==> config.mk <==
export PLATFORM = asap7
export DESIGN_NAME = matrix_loader_flat
export DESIGN_NICKNAME = d
export VERILOG_FILES = /design/src/rtl/matrix_loader_if.sv /design/src/rtl/matrix_loader.sv /design/src/flat_wrapper.sv
export SDC_FILE = /design/constraint.sdc
export NUM_CORES = 1
export LEC_CHECK = 0
export ABC_CLOCK_PERIOD_IN_PS = 520
export CAP_MARGIN = 20
export CORE_ASPECT_RATIO = 1.4
export CORE_UTILIZATION = 55
export CORNER = WC
export DETAILED_ROUTE_END_ITERATION = 12
export DONT_BUFFER_PORTS = 1
export PLACE_DENSITY = 0.73
export SETUP_SLACK_MARGIN = 20.0
export SLEW_MARGIN = 10
export SYNTH_ARGS = -nofsm -noshare
export SYNTH_HDL_FRONTEND = slang
export SYNTH_SLANG_ARGS = --single-unit
==> constraint.sdc <==
# times in ps, capacitances in fF
create_clock -name clk -period 520 [get_ports clk]
set_input_delay 26 -clock clk [delete_from_list [all_inputs] [get_ports clk]]
set_output_delay 26 -clock clk [all_outputs]
set_load 2 [all_outputs]
==> src/rtl/matrix_loader_if.sv <==
// Signal bundle between the matrix loader, its upstream byte stream,
// the multiplier's input RAMs and the multiplier start/done handshake.
interface matrix_loader_if #(
   parameter int DW = 8,
   parameter int AW = 6
);
   logic          load_req;
   logic          in_valid;
   logic [DW-1:0] in_data;
   logic          in_last;
   logic          in_ready;
   logic          wrA;
   logic          wrB;
   logic [AW-1:0] waddr;
   logic [DW-1:0] wdata;
   logic          start;
   logic          done;
   logic          busy;
   logic          complete;
   logic          err;

   // Loader side
   modport slave (
      input  load_req, in_valid, in_data, in_last, done,
      output in_ready, wrA, wrB, waddr, wdata, start, busy, complete, err
   );

   // Environment side (stream source, RAMs, multiplier)
   modport master (
      output load_req, in_valid, in_data, in_last, done,
      input  in_ready, wrA, wrB, waddr, wdata, start, busy, complete, err
   );
endinterface

==> src/rtl/matrix_loader.sv <==
// Matrix loader: takes a 128-beat row-major stream (A then B), writes each
// matrix column-major into the multiplier RAMs, pulses start after a
// correctly framed load and reports the multiplier's done rising edge.
module matrix_loader #(
   parameter int DW  = 8,
   parameter int DIM = 8,
   parameter int AW  = 6
) (
   input  logic           clk,
   input  logic           reset,
   matrix_loader_if.slave bus
);
   // AW is split evenly into row and column fields (DIM = 2**(AW/2)).
   localparam int LG = AW / 2;
   localparam int CW = AW + 1;
   localparam logic [CW-1:0] LAST_A = CW'(DIM * DIM - 1);
   localparam logic [CW-1:0] LAST_B = CW'(2 * DIM * DIM - 1);

   typedef enum logic [2:0] {
      S_IDLE,
      S_LOAD_A,
      S_LOAD_B,
      S_START,
      S_WAIT_DONE
   } state_t;

   state_t        state_q, state_d;
   logic [CW-1:0] cnt_q, cnt_d;
   logic          err_q, err_d;
   logic          start_q, start_d;
   logic          complete_q, complete_d;
   logic          wra_q, wra_d;
   logic          wrb_q, wrb_d;
   logic [AW-1:0] waddr_q, waddr_d;
   logic [DW-1:0] wdata_q, wdata_d;
   logic          done_q;
   logic          in_ready;
   logic          accept;

   assign in_ready = (state_q == S_LOAD_A) || (state_q == S_LOAD_B);
   assign accept   = bus.in_valid && in_ready;

   assign bus.in_ready = in_ready;
   assign bus.busy     = (state_q != S_IDLE);
   assign bus.err      = err_q;
   assign bus.start    = start_q;
   assign bus.complete = complete_q;
   assign bus.wrA      = wra_q;
   assign bus.wrB      = wrb_q;
   assign bus.waddr    = waddr_q;
   assign bus.wdata    = wdata_q;

   // Next state, beat counter, framing check and registered write port.
   always_comb begin
      state_d    = state_q;
      cnt_d      = cnt_q;
      err_d      = err_q;
      start_d    = 1'b0;
      complete_d = 1'b0;
      wra_d      = 1'b0;
      wrb_d      = 1'b0;
      waddr_d    = waddr_q;
      wdata_d    = wdata_q;

      case (state_q)
         S_IDLE: begin
            if (bus.load_req) begin
               state_d = S_LOAD_A;
               cnt_d   = '0;
               err_d   = 1'b0;
            end
         end

         S_LOAD_A, S_LOAD_B: begin
            if (accept) begin
               // Beat index low bits are {row, col}; swapping the fields
               // gives the column-major address row + DIM*col.
               wra_d   = ~cnt_q[AW];
               wrb_d   = cnt_q[AW];
               waddr_d = {cnt_q[LG-1:0], cnt_q[AW-1:LG]};
               wdata_d = bus.in_data;
               cnt_d   = cnt_q + 1'b1;

               if (cnt_q == LAST_B) begin
                  if (bus.in_last) begin
                     state_d = S_START;
                     start_d = 1'b1;
                  end else begin
                     state_d = S_IDLE;
                     err_d   = 1'b1;
                  end
               end else if (bus.in_last) begin
                  // Early last: the beat is still written, frame dropped.
                  state_d = S_IDLE;
                  err_d   = 1'b1;
               end else if (cnt_q == LAST_A) begin
                  state_d = S_LOAD_B;
               end
            end
         end

         S_START: begin
            state_d = S_WAIT_DONE;
         end

         S_WAIT_DONE: begin
            // Only a fresh low-to-high edge counts; a stale high done waits.
            if (bus.done && !done_q) begin
               state_d    = S_IDLE;
               complete_d = 1'b1;
            end
         end

         default: begin
            state_d = S_IDLE;
         end
      endcase
   end

   // State and output registers; reset abandons any frame in flight.
   always_ff @(posedge clk or posedge reset) begin
      if (reset) begin
         state_q    <= S_IDLE;
         cnt_q      <= '0;
         err_q      <= 1'b0;
         start_q    <= 1'b0;
         complete_q <= 1'b0;
         wra_q      <= 1'b0;
         wrb_q      <= 1'b0;
         waddr_q    <= '0;
         wdata_q    <= '0;
         done_q     <= 1'b0;
      end else begin
         state_q    <= state_d;
         cnt_q      <= cnt_d;
         err_q      <= err_d;
         start_q    <= start_d;
         complete_q <= complete_d;
         wra_q      <= wra_d;
         wrb_q      <= wrb_d;
         waddr_q    <= waddr_d;
         wdata_q    <= wdata_d;
         done_q     <= bus.done;
      end
   end
endmodule

==> src/flat_wrapper.sv <==
// flat-port wrapper written by rule: the top's interface ports become plain ports
module matrix_loader_flat 
#(
   parameter int DW  = 8,
   parameter int DIM = 8,
   parameter int AW  = 6
)
  (clk, reset, bus_load_req, bus_in_valid, bus_in_data, bus_in_last, bus_done, bus_in_ready, bus_wrA, bus_wrB, bus_waddr, bus_wdata, bus_start, bus_busy, bus_complete, bus_err);
  matrix_loader_if #(.DW(DW), .AW(AW)) bus_i ();
  input  logic clk;
  input  logic reset;
  input wire logic [$bits(bus_i.load_req)-1:0] bus_load_req;
  input wire logic [$bits(bus_i.in_valid)-1:0] bus_in_valid;
  input wire logic [$bits(bus_i.in_data)-1:0] bus_in_data;
  input wire logic [$bits(bus_i.in_last)-1:0] bus_in_last;
  input wire logic [$bits(bus_i.done)-1:0] bus_done;
  output wire logic [$bits(bus_i.in_ready)-1:0] bus_in_ready;
  output wire logic [$bits(bus_i.wrA)-1:0] bus_wrA;
  output wire logic [$bits(bus_i.wrB)-1:0] bus_wrB;
  output wire logic [$bits(bus_i.waddr)-1:0] bus_waddr;
  output wire logic [$bits(bus_i.wdata)-1:0] bus_wdata;
  output wire logic [$bits(bus_i.start)-1:0] bus_start;
  output wire logic [$bits(bus_i.busy)-1:0] bus_busy;
  output wire logic [$bits(bus_i.complete)-1:0] bus_complete;
  output wire logic [$bits(bus_i.err)-1:0] bus_err;
  assign bus_i.load_req = bus_load_req;
  assign bus_i.in_valid = bus_in_valid;
  assign bus_i.in_data = bus_in_data;
  assign bus_i.in_last = bus_in_last;
  assign bus_i.done = bus_done;
  assign bus_in_ready = bus_i.in_ready;
  assign bus_wrA = bus_i.wrA;
  assign bus_wrB = bus_i.wrB;
  assign bus_waddr = bus_i.waddr;
  assign bus_wdata = bus_i.wdata;
  assign bus_start = bus_i.start;
  assign bus_busy = bus_i.busy;
  assign bus_complete = bus_i.complete;
  assign bus_err = bus_i.err;
  matrix_loader #(.DW(DW), .DIM(DIM), .AW(AW)) u_core (.clk(clk), .reset(reset), .bus(bus_i));
endmodule
---- After elaboration in Yosys (flattened, before gate mapping) ----
Index checks and enable logic that the tools add are counted.
storage, ports and cells
  logic and storage cells ................. 63
  register bits ........................... 30
  output and inout port bits .............. 21
operators by class
  eq/ne operators ......................... 12
  bitwise operators ....................... 1
  multiplexer cells ....................... 27
  $add $sub $neg .......................... 1
  reductions and logical operators ........ 12
operator list
  operator                                       count
  2-to-1 mux 3 bit                               6
  2-to-1 mux 1 bit                               15
  2-to-1 mux 7 bit                               2
  case mux 7 bit (2 select lines)                1
  case mux 3 bit (4 select lines)                1
  adder 7 x 1 -> 7 bit, second input constant    1
  == test 7 x 6 -> 1 bit, second input constant  1
  == test 7 bit, second input constant           1
  == test 3 x 2 -> 1 bit, second input constant  2
  AND reduction 5 bit                            1
  != test 2 x 1 -> 1 bit, second input constant  2
  != test 4 x 2 -> 1 bit, second input constant  1
  AND reduction 4 bit                            1
  == test 3 x 1 -> 1 bit, second input constant  1
  == test 3 bit, second input constant           1
  zero test 3 bit                                1
  != test 3 x 2 -> 1 bit, second input constant  1
  != test 3 bit, second input constant           1
  AND reduction 3 bit                            1
  nonzero test 3 bit                             1
  logical AND 1 bit                              2
  2-to-1 mux 2 bit                               1
  != test 2 bit, second input constant           1
  case mux 1 bit (2 select lines)                1
  6 further kinds                                6

---- Longest topological paths before layout ----
Gate-level depths: netlist of the first run.
  word-level depth ........................ 6
  gate-level depth with buffers ........... 8
  mapped depth without buffers ............ 6

---- Least setup slack after synthesis of the first run ----
No wires, ideal clock.
  kind .................................... register -> register
  start ................................... register u_core.cnt_q[0]
  end ..................................... register u_core.state_q[1]
  clock period less this slack ............ 410.9 ps
  data required time ...................... 486.0 ps
  stages on the path, launching flop included .. 7
  setup time .............................. 34.0 ps
  arrival time ............................ 376.8 ps
  path slack .............................. 109.1 ps
  buffers on the path ..................... 1
  cells stage by stage .................... DFFASRHQNx1 BUFx6f OR5x2 OR3x1 XOR2x2 AND4x1 AO21x2
on the way
  longest elaborated chain between the ends .. 4
  elaborated cells between the ends (all ways) .. 7
RTL lines
  what                             line                  source
  start, declared                  matrix_loader.sv:28   logic [CW-1:0] cnt_q, cnt_d;
  start signal, assigned           matrix_loader.sv:135  cnt_q <= cnt_d;
  == test 7 bit                    matrix_loader.sv:84   if (cnt_q == LAST_B) begin
  2-to-1 mux 3 bit                 matrix_loader.sv:84
  2-to-1 mux 3 bit                 matrix_loader.sv:75   if (accept) begin
  case mux 3 bit (4 select lines)  matrix_loader.sv:65   case (state_q)
  end signal, assigned             matrix_loader.sv:134  state_q <= state_d;
  end, declared                    matrix_loader.sv:27   state_t state_q, state_d;
Several ways; a longest one is shown, not always the timed one. The select of a mux whose other input is x is not followed.
A chain may end at the register's enable or synchronous reset.

---- Worst setup path after layout of the first run ----
  start ................................... register u_core.state_q[1]
  end ..................................... register u_core.wdata_q[6], in the netlist u_core.bus.wdata[6]
on the way
  longest elaborated chain between the ends .. 4
  elaborated cells between the ends (all ways) .. 6
RTL lines
  what                                                                     line                                      source
  == test 3 x 1 -> 1 bit / == test 3 x 2 -> 1 bit (equally long branches)  matrix_loader.sv:40, matrix_loader.sv:65
  logical OR 1 bit                                                         matrix_loader.sv:40                       assign in_ready = (state_q == S_LOAD_A) || (state_q == S_LOAD_B);
  logical AND 1 bit                                                        matrix_loader.sv:41                       assign accept = bus.in_valid && in_ready;
  AND reduction 2 bit (no source line) (*)                                 n/a
  end signal, assigned                                                     matrix_loader.sv:142                      wdata_q <= wdata_d;
  end, declared                                                            matrix_loader.sv:35                       logic [DW-1:0] wdata_q, wdata_d;
Mark *: on every way between the ends. The rest lies on a longest branch, timed or not.

==> results of run 1 <==
==> cell usage in the layout, fill, tap and decap left out, types with 2 or more instances in the layout <==
cell type / synthesis / layout
BUFx2: 3 / 39
INVx1: 31 / 30
DFFASRHQNx1: 30 / 30
TIEHIx1: 1 / 30
AO21x1: 12 / 12
OA21x2: 12 / 12
AND3x1: 9 / 9
NAND2x1: 8 / 8
OR3x1: 5 / 5
AOI21x1: 5 / 5
AND2x2: 4 / 4
AND4x1: 4 / 4
AOI211x1: 3 / 3
XOR2x2: 2 / 2
NOR2x1: 2 / 2
OA211x2: 2 / 2
AOI22x1: 2 / 2
AO31x2: 2 / 2
BUFx10: 0 / 2
==> logic make-up after synthesis <==
kind of cell           synth area share (%)
flip-flops                            49.90
XOR/XNOR                              1.408
AO/OA/AOI/OAI                         23.03
buffers and inverters                 10.36
AND/OR/NAND/NOR                       15.10
other                                0.1919
==> worst min-delay path: cells and delay by family <==
kind | cells | cell delay [ps]
AND/OR/NAND/NOR | 2 | 43
AO/OA/AOI/OAI | 1 | 36
==> per-layer routing <==
layer,wire [um],vias to the layer above,track usage (%)
M7,0,-,0
M6,0,0,0
M2,128,867,14.54
M1,-,601,-
M4,45,27,2.991
M3,221,111,16.81
M5,21,0,2.730
==> worst min path at each step <==
stage	endpoint	cells after the start
floorplan	u_core.done_q	0
global placement	u_core.done_q	0
detailed placement	u_core.done_q	0
CTS	u_core.state_q[0]	3
global route	u_core.state_q[0]	3
finish	u_core.state_q[0]	3
==> timing repair <==
item | in CTS | in global routing
setup buffers | 0 | 0
setup endpoints to repair | 0 | 0
hold buffers | 27 | 1
hold endpoints to repair | 57 | 1
==> through the flow <==
step	utilization [%]	instance area [um2]
finish	71.04	27.96
global route	71.04	27.96
CTS	70.85	27.89
detailed placement	63.70	25.08
global placement	63.70	25.08
floorplan	-	24.06
==> where the power goes <==
part / total (uW) / switching (uW) / internal (uW)
Combinational: 156 / 84.4 / 71.4
Sequential: 91.2 / 11.4 / 79.8
Clock: 39.1 / 18.2 / 20.9
Total: 286 / 114 / 172
==> state kept, by name, indices dropped and copies added, names as in the netlist <==
signal and count:
u_core.bus.wrB 1, u_core.bus.wdata 8, u_core.bus.waddr 6, u_core.cnt_q 7, u_core.done_q 1, u_core.bus.complete 1, u_core.bus.err 1, u_core.bus.start 1
u_core.state_q 3, u_core.bus.wrA 1
==> layout make-up <==
cell class / count / area, um2
Multi-Input combinational cell: 83 / 9.010
Tie cell: 30 / 1.312
Fill cell: 210 / 11.40
Inverter: 31 / 1.371
Sequential cell: 30 / 11.37
Clock buffer: 7 / 0.7727
Clock inverter: 1 / 0.07290
Timing Repair Buffer: 34 / 2.479
Tap cell: 54 / 1.575
==> metrics.txt, run 1 <==
VDD IR-drop max 4.740 mV; Avg WL per Cell 1.541 um; depth of the CTS H-tree 2; worst r2r src u_core.state_q[1]; DIE AREA about 72 um2; pre-CTS WS 103.1 ps; n_diodes 0; total wire length 416 um; stages on the worst setup path 6; period utilization between 80% and 90%; final hold viol count 0; Synth Register Bits 30; Worst-Margin Slew about 190 ps; largest delay contributor family on the critical path simple AND/OR/NAND/NOR gates; R2R Setup Slk around 68 ps; min Tclk post-route approximately 450 ps; Clock Skew 7.136 ps; RSZ-0062 raised after global routing no; CP Launch Type flop; Inserted Clock Buffers 5; top-area cell type share of the netlist area 49.90%; post_cts resized 0; vias 1606; status finished clean; Setup-failing EPs final 0; most common cell in the netlist INVx1; first-pass GRT wire length 703 um; Final WS setup 68.09 ps; root buf cell BUFx2; Clock Sink Count 30; Overflow after GRT 0; type of the worst setup path reg2reg; Worst Path Arrival ~500 ps; DRT iter0 DRCs 11; HP Start bus_in_last; synth top area cells DFFASRHQNx1, INVx1, OA21x2, AO21x1, AND3x1; Worst path max stage delay ~110 ps; MaxCap Viol Count 0; CP Capture Type flop; Core ar. slightly below 40 um2; Crit Path Max Fanout 15; Boundary Pins 35; Final nets 229; number of distinct library cells after synthesis 31; CTS tree done; Final Max Tran Viols 0; Syn Std Cell Area 22.79 um2; class of the worst hold path in2reg; crit-path cells XOR2x2, NAND2x2, INVx1, NAND2x1, OA21x2, BUFx2; leak pwr 0.2332 uW; Initial Utilization 57.89%; Yosys top cell by area DFFASRHQNx1; vias in the first global route 1561; Port Buffers 0; Clock Latency Late Sink 74 ps; Synth Area per Inst around 0.15 um2; layout cell share with drive strength beyond 1 33.33%; Final Non-Filler Cells 270; Seq/Total Area, Yosys 49.90%; buffer and inverter count on the worst path 2; ys async rst share between 90% and 100%; DR pass1 iterations 2; DP HPWL 309.7 um; prevailing post-synth register cell DFFASRHQNx1; CP max stage cell DFFASRHQNx1; DP Cell Count 234; Area Growth Syn to Fin 22.71%; FF-to-FF End u_core.bus.wdata[6]; die height 9.616 um; Vias/cell 5.948; Clock Pin Slew Worst Setup and Hold Paths 43 ps; crit path capture u_core.bus.wdata[6]; worst endpoint required time 567 ps; crit path from u_core.state_q[1]; row count 27; Reg2Reg Depth 6; total power 286.3 uW; DRC violations left 0; pwr/cell area 10240 nW/um2; setup_tns 0 ps; timing-limited maximum frequency 2213 MHz; Synth Warn # 1; largest net degree at the start of global routing 31; Bufs on Longest Clock Path 2; WHS 1.856 ps; Syn Inst Count 155; Die W 7.440 um; Relative slew margins 39.22%; Total GRT Usage ~7.6%; ANT nets after route 0; synth cell count leaders INVx1, DFFASRHQNx1, AO21x1, OA21x2, AND3x1; GP Congestion 0.4892
Power figures use the tool's default switching activity.
==> inputs of run 2 (changes only) <==
--- a/config.mk
+++ b/config.mk
@@ -5,16 +5,15 @@
 export SDC_FILE = /design/constraint.sdc
 export NUM_CORES = 1
 export LEC_CHECK = 0
-export ABC_CLOCK_PERIOD_IN_PS = 520
 export CAP_MARGIN = 20
 export CORE_ASPECT_RATIO = 1.4
 export CORE_UTILIZATION = 55
 export CORNER = WC
 export DETAILED_ROUTE_END_ITERATION = 12
 export DONT_BUFFER_PORTS = 1
-export PLACE_DENSITY = 0.73
+export PLACE_DENSITY = 0.76
 export SETUP_SLACK_MARGIN = 20.0
-export SLEW_MARGIN = 10
+export SLEW_MARGIN = 0
 export SYNTH_ARGS = -nofsm -noshare
 export SYNTH_HDL_FRONTEND = slang
 export SYNTH_SLANG_ARGS = --single-unit
==> constraint.sdc (replaced) <==
# times in ps, capacitances in fF
create_clock -name clk -period 410 [get_ports clk]
set_input_delay 20.5 -clock clk [delete_from_list [all_inputs] [get_ports clk]]
set_output_delay 20.5 -clock clk [all_outputs]
set_load 2 [all_outputs]
==> run 2 against run 1 <==
- final area rose by 6.3%
- cell count rose by 7.8%
- hold slack improved by 2.0 ps
- wire length rose by 3.4%
- sequential power rose by 26%
- first-iteration DRC count rose by 64%
- register-to-register slack got worse by 60 ps
- critical path depth fell by 1
- core utilization rose by 4.4 points
- die area did not move
- global-route usage barely moved
- clock skew rose by 0.51 ps
- largest power group unchanged
==> metrics.txt, run 2 (same netlist as run 1, synthesis figures left out) <==
Worst Path Arrival 445 ps (was 499 ps); worst endpoint required time 453 ps (was 567 ps); clock share of power 12.5% (was 13.7%); CTS tree done (unchanged); largest net degree at the start of global routing 31 (unchanged); Worst-Margin Slew 191.8 ps (was 194.5 ps); DR pass1 iterations 4 (was 2); crit path from u_core.cnt_q[0] (was u_core.state_q[1]); Area Growth Syn to Fin 30.39% (was 22.71%); Avg WL per Cell 1.478 um (was 1.541 um); Clock Latency Late Sink 73 ps (was 74 ps); Final Non-Filler Cells 291 (was 270); M3 wire len 230 um (was 221 um); Total GRT Usage 7.590% (was 7.638%); Inserted Clock Buffers 5 (unchanged); DP Area 25.75 um2 (was 25.08 um2); WL M4 42 um (was 45 um); vias 1682 (was 1606); period utilization 97.91% (was 86.91%); leak pwr 0.2630 uW (was 0.2332 uW); first-pass GRT wire length 705 um (was 703 um); Hold EP u_core.bus.wdata[4] (was u_core.state_q[0]); layout cell share with drive strength beyond 1 39.66% (was 33.33%); die height 9.616 um (unchanged); DRC violations left 0 (unchanged); Internal 229.8 uW (was 172.0 uW); most common cell after layout, fill and taps aside BUFx2 (unchanged); DP Cell Count 243 (was 234); GP Congestion 0.5262 (was 0.4892); Final Max Tran Viols 0 (unchanged); Bufs on Longest Clock Path 2 (unchanged); Top Layer Used M5 (unchanged); FF-to-FF End u_core.state_q[1] (was u_core.bus.wdata[6]); HP Start bus_in_data[4] (was bus_in_last); Reg2Reg Depth 5 (was 6); RSZ-0062 raised after global routing yes (was no); sequential share of power 30.5% (was 31.9%); root buf cell BUFx2 (unchanged); MaxCap Viol Count 0 (unchanged); wl on M2 141 um (was 128 um); Clock Sink Count 30 (unchanged); DIE AREA 71.54 um2 (unchanged); status finished clean (unchanged); Boundary Pins 35 (unchanged); power share of the combinational group 57.0% (was 54.5%); CP Capture Type flop (unchanged); worst r2r src u_core.cnt_q[0] (was u_core.state_q[1]); Crit Path Max Fanout 3 (was 15); Initial Utilization 57.89% (unchanged); Clock Skew 7.650 ps (was 7.136 ps); Vias/cell 5.780 (was 5.948); timing-limited maximum frequency 2491 MHz (was 2213 MHz); Overflow after GRT 0 (unchanged); Final nets 250 (was 229); CP Launch Type flop (unchanged); final hold viol count 0 (unchanged); R2R Setup Slk 9 ps (was 68 ps); DRT iter0 DRCs 18 (was 11); Clock Pin Slew Worst Setup and Hold Paths 44 ps (was 43 ps); Port Buffers 0 (unchanged); ANT nets after route 0 (unchanged); Hold Path Stages 3 (unchanged); most frequent cells in the layout BUFx2, DFFASRHQNx1, TIEHIx1 (was BUFx2, INVx1, DFFASRHQNx1, TIEHIx1); depth of the CTS H-tree 2 (unchanged); n_diodes 0 (unchanged); fill cell count 183 (was 210); sw frac 39.07% (was 39.82%); vias in the first global route 1573 (was 1561); type of the worst setup path reg2reg (unchanged); VDD IR-drop max 6.276 mV (was 4.740 mV); class of the worst hold path in2reg (unchanged); Relative slew margins 40.08% (was 39.22%); Setup-failing EPs final 0 (unchanged); net switching power 147.6 uW (was 114.0 uW); pwr/cell area 12710 nW/um2 (was 10240 nW/um2); DP HPWL 308.3 um (was 309.7 um); Largest register FFs 8 (unchanged); min Tclk post-route 401.4 ps (was 451.9 ps); fin area 29.71 um2 (was 27.96 um2); Die W 7.440 um (unchanged); total wire length 430 um (was 416 um); row count 27 (unchanged); Core ar. 39.37 um2 (unchanged)
run 2: worst max path at each step:
stage | end | slack [ps]
global route | u_core.state_q[1] | -0.5
global placement | u_core.cnt_q[6] | 12
floorplan | u_core.state_q[1] | -0.9
CTS | u_core.state_q[1] | 8
finish | u_core.state_q[1] | 9
detailed placement | u_core.cnt_q[6] | 6
run 2: final cells by class:
type | instances | area (um2) | share of cell area [%]
sequential | 30 | 11.37 | 38.27
multi-input combinational | 83 | 9.069 | 30.52
timing repair buffer | 55 | 4.184 | 14.08
tap | 54 | 1.575 | 5.299
inverter | 31 | 1.385 | 4.661
tie | 30 | 1.312 | 4.416
clock buffer | 8 | 0.8165 | 2.748
run 2: critical path, cell delays in order, from the launching register on:
cell and delay (ps):
DFFASRHQNx1 100, OR5x2 99, OR3x1 50, XOR2x2 52, AND4x1 44, AO21x2 25
run 2: what timing repair did:
item | 4_1_cts | 5_1_grt
setup buffers | 3 | 4
pin swaps | 6 | 4
setup endpoints to repair | 17 | 15
gates resized for setup | 5 | 3
hold buffers | 26 | 7
endpoints found under the hold margin | 60 | 7
cloned | 0 | 0
run 2: power groups by stage:
stage	clock network (uW)	logic [uW]	registers (uW)
2_1_floorplan	0	178	115
3_3_place_gp	0	186	117
3_5_place_dp	0	189	117
4_1_cts	47.7	203	115
5_1_grt	49.8	225	117
6_report	47.2	215	115
run 2: routing by layer:
layer | up-vias | GRT usage [%]
M2 | 901 | 14.88
M6 | 0 | 0
M1 | 643 | -
M3 | 111 | 17.07
M4 | 27 | 2.257
M7 | - | 0
M5 | 0 | 2.493
run 2: through the flow:
| step | TNS [ps] | worst slack [ps] | util [%] | hold WS [ps] | power, uW |
|---|---|---|---|---|---|
| global placement | 0 | 12.29 | 65.41 | 1.843 | 303.4 |
| global route | -0.5170 | -0.5170 | 75.48 | 0.1478 | 392.1 |
| floorplan | -0.8684 | -0.8684 | - | 1.643 | 293.1 |
| finish | 0 | 8.561 | 75.48 | 3.822 | 377.6 |
| detailed placement | 0 | 6.193 | 65.41 | 1.846 | 306.3 |
| CTS | 0 | 8.156 | 73.15 | 0.4432 | 366.2 |
